[src/rtl/ex2_pkg.sv]
// ex2_pkg: HI/LO operation encoding and EX2 FSM state shared by the EX2 stage files
package ex2_pkg;
  typedef enum logic [2:0] {
    OP_NONE, OP_MULT, OP_MADD, OP_MSUB, OP_MTHI, OP_MTLO, OP_MFHI, OP_MFLO
  } hilo_op_e;
  typedef enum logic {ST_IDLE, ST_ACC} state_e;
endpackage

[src/rtl/hilo_acc.sv]
// hilo_acc: HI/LO registers with split-cycle MADD/MSUB accumulate (LO+carry on accept, HI on finish)
module hilo_acc
  import ex2_pkg::*;
#(
  parameter logic [31:0] HILO_RST = 32'h0
) (
  input  logic        Clock,
  input  logic        nReset,
  input  logic        wr,
  input  logic        fin,
  input  hilo_op_e    op,
  input  logic [63:0] product,
  input  logic [31:0] src_a,
  output logic [31:0] hi,
  output logic [31:0] lo,
  output logic [31:0] hi_nxt,
  output logic [31:0] lo_nxt
);
  logic [31:0] hi_q, hi_d, lo_q, lo_d;
  logic [63:0] p_q, p_d;
  logic        c_q, c_d;
  always_comb begin
    hi_d = hi_q;
    lo_d = lo_q;
    p_d  = p_q;
    c_d  = c_q;
    if (wr) begin
      case (op)
        OP_MULT: {hi_d, lo_d} = product;
        OP_MADD, OP_MSUB: begin
          p_d = (op == OP_MSUB) ? -product : product;
          {c_d, lo_d} = {1'b0, lo_q} + {1'b0, p_d[31:0]};
        end
        OP_MTHI: hi_d = src_a;
        OP_MTLO: lo_d = src_a;
        default: ;
      endcase
    end
    if (fin) hi_d = hi_q + p_q[63:32] + {31'b0, c_q};
  end
  always_ff @(posedge Clock) begin
    if (!nReset) begin
      hi_q <= HILO_RST;
      lo_q <= HILO_RST;
      p_q  <= '0;
      c_q  <= 1'b0;
    end else begin
      hi_q <= hi_d;
      lo_q <= lo_d;
      p_q  <= p_d;
      c_q  <= c_d;
    end
  end
  assign hi     = hi_q;
  assign lo     = lo_q;
  assign hi_nxt = hi_d;
  assign lo_nxt = lo_d;
endmodule

[src/rtl/ex2.sv]
// ex2: second execute stage register with HI/LO unit; Stall holds, Flush kills capture, Busy during MADD/MSUB ACC
module ex2
  import ex2_pkg::*;
#(
  parameter logic [31:0] HILO_RST = 32'h0
) (
  input  logic        Clock,
  input  logic        nReset,
  input  logic        Stall,
  input  logic        Flush,
  input  logic        InValid,
  input  logic [2:0]  HiLoOp,
  input  logic [63:0] Product,
  input  logic [31:0] ResultIn,
  input  logic [31:0] SrcA,
  input  logic [4:0]  DestIn,
  input  logic        RegWriteIn,
  input  logic [3:0]  FlagsIn,
  output logic [31:0] Result,
  output logic [4:0]  Dest,
  output logic        RegWrite,
  output logic [3:0]  Flags,
  output logic        Valid,
  output logic        Busy,
  output logic [31:0] HI,
  output logic [31:0] LO
);
  state_e      state_q, state_d;
  logic [31:0] result_q, result_d;
  logic [4:0]  dest_q, dest_d;
  logic [3:0]  flags_q, flags_d;
  logic        reg_write_q, reg_write_d, valid_q, valid_d, rw_pend_q, rw_pend_d;
  logic [31:0] hi_nxt, lo_nxt;
  hilo_op_e    op;
  logic        busy, wr, fin, is_mac;
  assign op     = hilo_op_e'(HiLoOp);
  assign busy   = state_q == ST_ACC;
  assign wr     = InValid && !Flush && !Stall && !busy;
  assign fin    = busy && !Stall;
  assign is_mac = op == OP_MADD || op == OP_MSUB;
  hilo_acc #(.HILO_RST(HILO_RST)) u_hilo (
    .Clock(Clock), .nReset(nReset), .wr(wr), .fin(fin), .op(op),
    .product(Product), .src_a(SrcA), .hi(HI), .lo(LO), .hi_nxt(hi_nxt), .lo_nxt(lo_nxt)
  );
  always_comb begin
    state_d     = state_q;
    result_d    = result_q;
    dest_d      = dest_q;
    flags_d     = flags_q;
    reg_write_d = reg_write_q;
    valid_d     = valid_q;
    rw_pend_d   = rw_pend_q;
    if (fin) begin
      state_d     = ST_IDLE;
      valid_d     = 1'b1;
      reg_write_d = rw_pend_q;
    end else if (!Stall && !busy) begin
      state_d     = (wr && is_mac) ? ST_ACC : ST_IDLE;
      result_d    = (op == OP_MFHI) ? hi_nxt : (op == OP_MFLO) ? lo_nxt : ResultIn;
      dest_d      = DestIn;
      flags_d     = FlagsIn;
      valid_d     = wr && !is_mac;
      reg_write_d = wr && !is_mac && RegWriteIn;
      rw_pend_d   = RegWriteIn;
    end
  end
  always_ff @(posedge Clock) begin
    if (!nReset) begin
      state_q     <= ST_IDLE;
      result_q    <= '0;
      dest_q      <= '0;
      flags_q     <= '0;
      reg_write_q <= 1'b0;
      valid_q     <= 1'b0;
      rw_pend_q   <= 1'b0;
    end else begin
      state_q     <= state_d;
      result_q    <= result_d;
      dest_q      <= dest_d;
      flags_q     <= flags_d;
      reg_write_q <= reg_write_d;
      valid_q     <= valid_d;
      rw_pend_q   <= rw_pend_d;
    end
  end
  assign Result   = result_q;
  assign Dest     = dest_q;
  assign Flags    = flags_q;
  assign RegWrite = reg_write_q;
  assign Valid    = valid_q;
  assign Busy     = busy;
endmodule
[config.mk]
export PLATFORM = ihp-sg13g2
export DESIGN_NAME = ex2
export DESIGN_NICKNAME = d
export VERILOG_FILES = /design/src/rtl/ex2_pkg.sv /design/src/rtl/hilo_acc.sv /design/src/rtl/ex2.sv
export SDC_FILE = /design/constraint.sdc
export NUM_CORES = 1
export LEC_CHECK = 0
export BUFFER_PORTS_ARGS = -buffer_cell sg13g2_buf_2
export CORE_MARGIN = 25
export CORE_UTILIZATION = 61
export DETAILED_ROUTE_END_ITERATION = 8
export PLACE_DENSITY = 0.94
export SLEW_MARGIN = 20
export SYNTH_ARGS = -nofsm -noshare
export SYNTH_HDL_FRONTEND = slang
export SYNTH_HIERARCHICAL = 1
export SYNTH_SLANG_ARGS = --single-unit
[constraint.sdc]
create_clock -name Clock -period 7 [get_ports Clock]
set_input_delay 0.7 -clock Clock [delete_from_list [all_inputs] [get_ports Clock]]
set_output_delay 0.7 -clock Clock [all_outputs]
set_load 0.02 [all_outputs]
==> key figures, run 1 <==
Outcome
  • Outcome: finished with violations
  • Failing checks: max-fanout violations

Clock tree
  • H-Tree Level Count: 5
  • Number of hold buffers added after CTS: 0
  • TritonCTS clock tree: built
  • Clock sinks: roughly 140
  • Clk root buf: buf_8
  • Clock Tree Buf Depth: 3
  • Worst-skew pair later-pin latency: 0.38 ns
  • Post-CTS setup buffer count: 0
  • CTS resizes: 0
  • CTS buffer count: 49
  • Clk pin slew, worst setup/hold paths: approximately 0.030 ns

Worst setup path
  • Req. time, crit path: approximately 7.2 ns
  • Crit. End Element: register
  • Critical path class: input pin to register
  • Cells on worst reg2reg path: 19
  • CP max stage delay: 0.25 ns
  • Critical-path cell with the highest stage delay: nor4_1
  • Startpoint types: input pin
  • Worst-path fanout max: 8
  • WP data arrival: about 4.7 ns
  • Crit path top cell by count: buf_1

Floorplan
  • Die H: 256 um
  • Die area: 65500 um^2
  • Placement Rows: 54
  • Starting density of the core: between 60% and 70%
  • TAP cells: 0
  • Die X: 256 um
  • Core area: between 40000 and 50000 um^2
  • Num ports: roughly 250

Pwr
  • Power Density: about 85 nW/um^2
  • Leak: about 1 uW
  • Comb pwr share: 13.3%
  • Part of the power in the clock network: about 40%
  • Psw: around 550 uW
  • Max VDD drop: slightly below 2 mV
  • Int Pwr: approximately 1900 uW
  • Sw Share: between 20% and 30%
  • Sequential power share: ~46%
  • Power, Total: 2490 uW

Cells and area
  • N_diodes: 0
  • Area Growth Syn to Fin: 12.7%
  • Fillcell total: 1997
  • Final net count: between 2000 and 3000
  • Share of post-route cells with drive strength above 1: around 16%

STA
  • Max-fanout violation count: 1
  • Final Skew: between 0.01 and 0.015 ns
  • Pin slew with the least headroom to its limit: ~0.52 ns
  • Hold slack: about 0.29 ns
  • Fin crit share: ~64%
  • Fin crit period: approximately 4.5 ns
  • Max-slew violation count: 0
  • Final Setup Violations: 0
  • Slew headroom: just under 80%
  • Fmax achieved: 223 MHz
  • Setup TNS: 0 ns
  • Hold Violations, Final: 0
  • RSZ-0062 raised after global routing: no

Global route
  • Vias in the first global route: between 15000 and 20000
  • Initial antenna violation count: 0
  • Gr usage total: between 10 and 15%
  • Global-route wire length before repair: approximately 110000 um
  • Largest net degree at the start of global routing: 17
  • Congestion Overflow GR: 0

Logic synthesis
  • Register area share after synthesis: around 27%
  • Post-synth top area share: about 27%
  • Yosys warns: 4
  • Mapped Avg Cell Area: 12.7 um^2
  • Cell taking the most area after synthesis: dfrbpq_1
  • Yosys cell types: 38
  • Post-synthesis register bit count: 142
  • Synthesized instance count: 2040
  • Synth Flop Type: dfrbpq_1
  • Post-Syn Area: around 26000 um^2
  • Main area contributors after synthesis: dfrbpq_1, o21ai_1, a21oi_1

Placement
  • DP HPWL: 60800 um
  • Input/output buffers: between 200 and 300
  • GP Congestion: about 0.61

Route
  • Final ANT Viol Nets: 0
  • Drt drc: 0
  • Wire length per cell: around 31 um
  • Via count: 16600
  • WL final: 74900 um
  • Initial DRC Count: between 2000 and 2500
  • Post-DR vias/cell: a little under 7
  • DRT Pass-1 Iters: 5

Run
  • Max_cap viols: 0

Min path
  • Worst hold path stage count: 2
  • HP Class: register to register
-- logic make-up after synthesis --
logic type,count (synthesis),share of synthesized area (%)
simple gates,802,27.7
compound gates,554,21.7
buf+inv,361,12.8
flops,142,26.9
xor+xnor,139,7.81
mux,40,2.97
other cells,2,0.0562
-- power by group through the flow --
stage / clock network [uW] / registers [uW] / logic (uW)
finish: 1010 / 1150 / 331
global route: 1050 / 1150 / 355
CTS: 1010 / 1150 / 320
detailed placement: 0 / 1160 / 317
global placement: 0 / 1160 / 308
floorplan: 0 / 1160 / 225
-- worst max-delay path: cells and delay by family --
| kind | cells | cell delay, ns |
|---|---|---|
| buf+inv | 8 | 1.50 |
| compound gates | 7 | 0.84 |
| simple gates | 11 | 1.50 |
| mux | 1 | 0.17 |
-- layer usage --
metal / up-vias / part of all wire, % / GRT usage, % / routed length [um]
Metal3: 1373 / 45 / 23.2 / 33600
Metal4: 47 / 13 / 2.49 / 9980
Metal1: 7604 / - / - / -
Metal5: - / 0.54 / 0.0424 / 405
Metal2: 7567 / 41 / 34.2 / 30900
-- path summary, 6_finish.rpt --
| check | end | from | slack (ns) |
|---|---|---|---|
| setup reg to reg | Result[15] | u_hilo/lo[1] | 3.31 |
| setup / recovery | Result[31] | HiLoOp[2] | 2.53 |
| hold reg to reg | Result[19] | Result[19] | 0.29 |
| hold / removal | Result[19] | Result[19] | 0.29 |
-- state kept, by name (all words and copies together) (netlist names), 4 cells and up --
signal      flops
u_hilo/hi      32
Dest            5
Flags           4
u_hilo/p_q     32
Result         32
u_hilo/lo      32
-- synthesized netlist by cell type, types with 17 or more instances --
| cell | count |
|---|---|
| mux2_2 | 23 |
| a21o_1 | 54 |
| nor2b_1 | 30 |
| buf_8 | 21 |
| mux2_1 | 17 |
| xnor2_1 | 92 |
| nand3_1 | 109 |
| a21oi_1 | 162 |
| nand2b_1 | 39 |
| nand2_1 | 131 |
| inv_1 | 93 |
| o21ai_1 | 199 |
| buf_2 | 21 |
| a22oi_1 | 100 |
| buf_1 | 197 |
| xor2_1 | 47 |
| and2_1 | 73 |
| nand4_1 | 23 |
| dfrbpq_1 | 142 |
| or2_1 | 22 |
| nor2_1 | 197 |
| nor3_1 | 67 |
| a221oi_1 | 37 |
| buf_4 | 20 |
| nor2_2 | 33 |
-- cell usage in the layout (no fill, tap or decap), types with 6 or more instances in the layout --
cell type and n:
nor2b_1 30, nand4_1 23, buf_1 166, nor4_2 8, a21oi_1 162, or3_1 16
inv_1 107, a221oi_1 37, nor4_1 12, and2_1 73, nor3_1 67, buf_2 253
tiehi 142, and4_1 6, nand3b_1 11, a21o_1 54, nand2b_1 39, and3_1 13
o21ai_1 199, dfrbpq_1 142, or2_1 22, a22oi_1 100, xnor2_1 92, nor2_2 33
nand2_1 131, mux2_1 17, buf_8 33, buf_16 16, xor2_1 47, mux2_2 23
nor2_1 197, nand3_1 109
-- through the flow --
stage | utilization [%] | area [um^2] | setup WS (ns) | cells
6_report | 69.6 | 29100 | 2.53 | 2394
3_3_place_gp | 65.8 | 27500 | 2.58 | 2331
3_5_place_dp | 65.8 | 27500 | 2.35 | 2331
4_1_cts | 69.6 | 29100 | 2.73 | 2394
5_1_grt | 69.6 | 29100 | 2.31 | 2394
2_1_floorplan | - | 26900 | 3.36 | 2180
-- area by class of cell --
| type | count | area, um^2 | share of cell area [%] |
|---|---|---|---|
| flip-flops and latches | 142 | 6960 | 23.9 |
| tie cells | 142 | 1030 | 3.54 |
| repair buffers | 419 | 3500 | 12.0 |
| clock buffers | 49 | 1500 | 5.16 |
| clock inverters | 14 | 76.2 | 0.262 |
| inverters | 93 | 506 | 1.74 |
| multi-input cells | 1535 | 15600 | 53.4 |
Note: power is estimated with default switching activity, not from simulation.
==> inputs of run 2 (changes only) <==
- CORE_UTILIZATION: 61 -> 60
- PLACE_DENSITY: 0.94 -> 0.93
- clock period: 7 -> 4.35 ns (I/O delays scaled with it)
==> run 2 against run 1 <==
Compared with the run above:
- utilization fell by 0.45 points
- the run still ends with max-fanout violations unresolved
- largest power group unchanged
- die area rose by 1.3%
- final cell count rose by 0.38%
- critical path type unchanged
- first-iteration DRC count rose by 5.6%
- critical path depth fell by 4
==> key figures, run 2 (same netlist as run 1, synthesis figures left out) <==
Outcome
  • Outcome: finished with violations (unchanged)
  • Failing checks: max-fanout violations (unchanged)

Global route
  • Largest net degree at the start of global routing: 17 (unchanged)
  • GR peak layer: Metal2 (unchanged)
  • Vias in the first global route: 15200 (was 15100)
  • Metal3 GRT Util: 23.8% (was 23.2%)
  • Initial antenna violation count: 0 (unchanged)
  • Gr usage total: 14.9% (was 14.6%)
  • Congestion Overflow GR: 0 (unchanged)
  • Global-route wire length before repair: 113000 um (was 110000 um)
  • Metal4 Use GR: 2.17% (was 2.49%)
  • Metal2 Usage GRT: 34.9% (was 34.2%)

Worst setup path
  • Worst-path fanout max: 8 (unchanged)
  • Crit. Startpoint: Product[0] (was HiLoOp[2])
  • Critical-path cell with the highest stage delay: nor4_1 (unchanged)
  • Worst r2r src: u_hilo/lo[1] (unchanged)
  • FF-to-FF End: Result[30] (was Result[15])
  • CP max stage delay: 0.34 ns (was 0.25 ns)
  • Critical path class: input pin to register (unchanged)
  • Crit. End Element: register (unchanged)
  • WP data arrival: 4.23 ns (was 4.72 ns)
  • Crit path top cell by count: nor4_2 (was buf_1)
  • Worst R2R Setup Slack: 0.65 ns (was 3.31 ns)
  • Cells on worst reg2reg path: 21 (was 19)
  • Crit path cell chain: buf_2 > nor4_2 > buf_1 > buf_1 > nand3_1 > and2_1 > xnor2_1 > a221oi_1 > o21ai_1 > a21o_1 > nor4_2 > nor3_1 > nor4_2 > nor4_1 > nor4_1 > or3_1 > xnor2_1 > nor2_1 > a22oi_1 > nand2_1 > mux2_2 > nor2_2 > o21ai_1
  • Startpoint types: input pin (unchanged)
  • Critical Path Sink: Result[30] (was Result[31])
  • Req. time, crit path: 4.59 ns (was 7.24 ns)

Pwr
  • Power Density: 137 nW/um^2 (was 85.5 nW/um^2)
  • Sw Share: 22.1% (about the same)
  • Power, Total: 4010 uW (was 2490 uW)
  • Sequential power share: 46.2% (was 46.1%)
  • Part of the power in the clock network: 40.4% (was 40.6%)
  • Int Pwr: 3120 uW (was 1940 uW)
  • Leak: 1.00 uW (was 0.982 uW)
  • Psw: 883 uW (was 550 uW)
  • Comb pwr share: 13.4% (was 13.3%)
  • Max VDD drop: 2.98 mV (was 1.94 mV)

STA
  • Hold Violations, Final: 0 (unchanged)
  • Final Setup Violations: 0 (unchanged)
  • Max-slew violation count: 0 (unchanged)
  • Slew headroom: 80.3% (was 79.3%)
  • Fin crit period: about 4 ns
  • Max-fanout violation count: 1 (unchanged)
  • RSZ-0062 raised after global routing: no (unchanged)
  • Setup TNS: 0 ns (unchanged)
  • Final Skew: 0.00782 ns (was 0.0103 ns)
  • Fmax achieved: around 250 MHz
  • Pin slew with the least headroom to its limit: 0.494 ns (was 0.519 ns)
  • Fin crit share: 91.7%

Placement
  • Input/output buffers: 253 (unchanged)
  • GP Congestion: 0.623 (was 0.611)
  • DP HPWL: 62000 um (was 60800 um)

Clock tree
  • CTS resizes: 0 (unchanged)
  • Clk pin slew, worst setup/hold paths: 0.03 ns (about the same)
  • CTS buffer count: 49 (unchanged)
  • Clock sinks: 142 (unchanged)
  • TritonCTS clock tree: built (unchanged)
  • Clk root buf: buf_8 (unchanged)
  • Clock Tree Buf Depth: 3 (unchanged)
  • Post-CTS setup buffer count: 0 (unchanged)
  • Number of hold buffers added after CTS: 0 (unchanged)
  • H-Tree Level Count: 5 (unchanged)
  • Worst-skew pair later-pin latency: 0.38 ns (about the same)

Route
  • Routed Metal3 length: 34600 um (was 33600 um)
  • Initial DRC Count: 2162 (was 2047)
  • DRT Pass-1 Iters: 5 (unchanged)
  • Routed wl Metal4: 10200 um (was 9980 um)
  • Drt drc: 0 (unchanged)
  • Wire length per cell: 32.1 um (was 31.3 um)
  • Routed length on Metal2: 31900 um (was 30900 um)
  • Final ANT Viol Nets: 0 (unchanged)
  • Via count: 16900 (was 16600)
  • Post-DR vias/cell: 7.03 (was 6.93)
  • WL final: 77100 um (was 74900 um)

Floorplan
  • Num ports: 254 (unchanged)
  • Placement Rows: 54 (unchanged)
  • Core area: 42200 um^2 (was 41800 um^2)
  • TAP cells: 0 (unchanged)
  • Die X: 258 um (was 256 um)
  • Die area: 66300 um^2 (was 65500 um^2)
  • Starting density of the core: 61.2% (was 61.8%)
  • Die H: 258 um (was 256 um)

Cells and area
  • Final net count: 2537 (was 2528)
  • Area Growth Syn to Fin: 13.0% (was 12.7%)
  • N_diodes: 0 (unchanged)
  • Most frequent cells in the layout: buf_2, o21ai_1, nor2_1 (unchanged)
  • Commonest non-fill, non-tap cell in the layout: buf_2 (unchanged)
  • Share of post-route cells with drive strength above 1: 15.7% (about the same)

Run
  • Max_cap viols: 0 (unchanged)

Min path
  • HP Class: input pin to register (was register to register)
run 2: critical path, delay by kind of cell:
family	cells	cell delay, ns
simple gates	12	2.00
buf+inv	3	0.60
mux	1	0.15
compound gates	5	0.76
xor+xnor	2	0.27
run 2: routing by layer:
layer   vias to the layer above  part of all wire [%]
Metal1                     7631                     -
Metal2                     7695                    41
Metal3                     1513                    45
Metal4                       50                    13
Metal5                        -                  0.49
run 2: final cells by class:
cell class,instances,area [um^2]
multi-input combinational,1535,15600
tie,142,1030
sequential,142,6960
fill,2030,13000
clock buffer,49,1500
clock inverter,14,76.2
inverter,93,506
timing repair buffer,428,3580
run 2: power by group through the flow:
stage	Combinational, uW	Clock (uW)	Sequential, uW
after floorplan	362	0	1870
after global routing	575	1670	1850
after CTS	518	1610	1850
final	537	1620	1850
after global placement	495	0	1860
after detailed placement	512	0	1860
run 2: worst min-delay path by stage:
stage	startpoint	to	slack (ns)	depth (start not counted)
after floorplan	rw_pend_q	rw_pend_q	0.27	2
after global placement	Result[11]	Result[11]	0.28	2
after detailed placement	Result[6]	Result[6]	0.28	2
after CTS	DestIn[0]	Dest[0]	0.21	3
after global routing	DestIn[3]	Dest[3]	0.20	3
final	DestIn[0]	Dest[0]	0.24	3
run 2: through the flow:
step           hold slack (ns)  utilization [%]  instances  setup slack [ns]  instance area [um^2]
6_report                 0.235             69.2       2403             0.362                 29200
5_1_grt                  0.205             69.2       2403            0.0951                 29200
4_1_cts                  0.209             69.2       2403             0.520                 29200
3_5_place_dp             0.280             65.4       2340             0.172                 27600
3_3_place_gp             0.276             65.4       2340             0.363                 27600
2_1_floorplan            0.274                -       2180             0.973                 26900
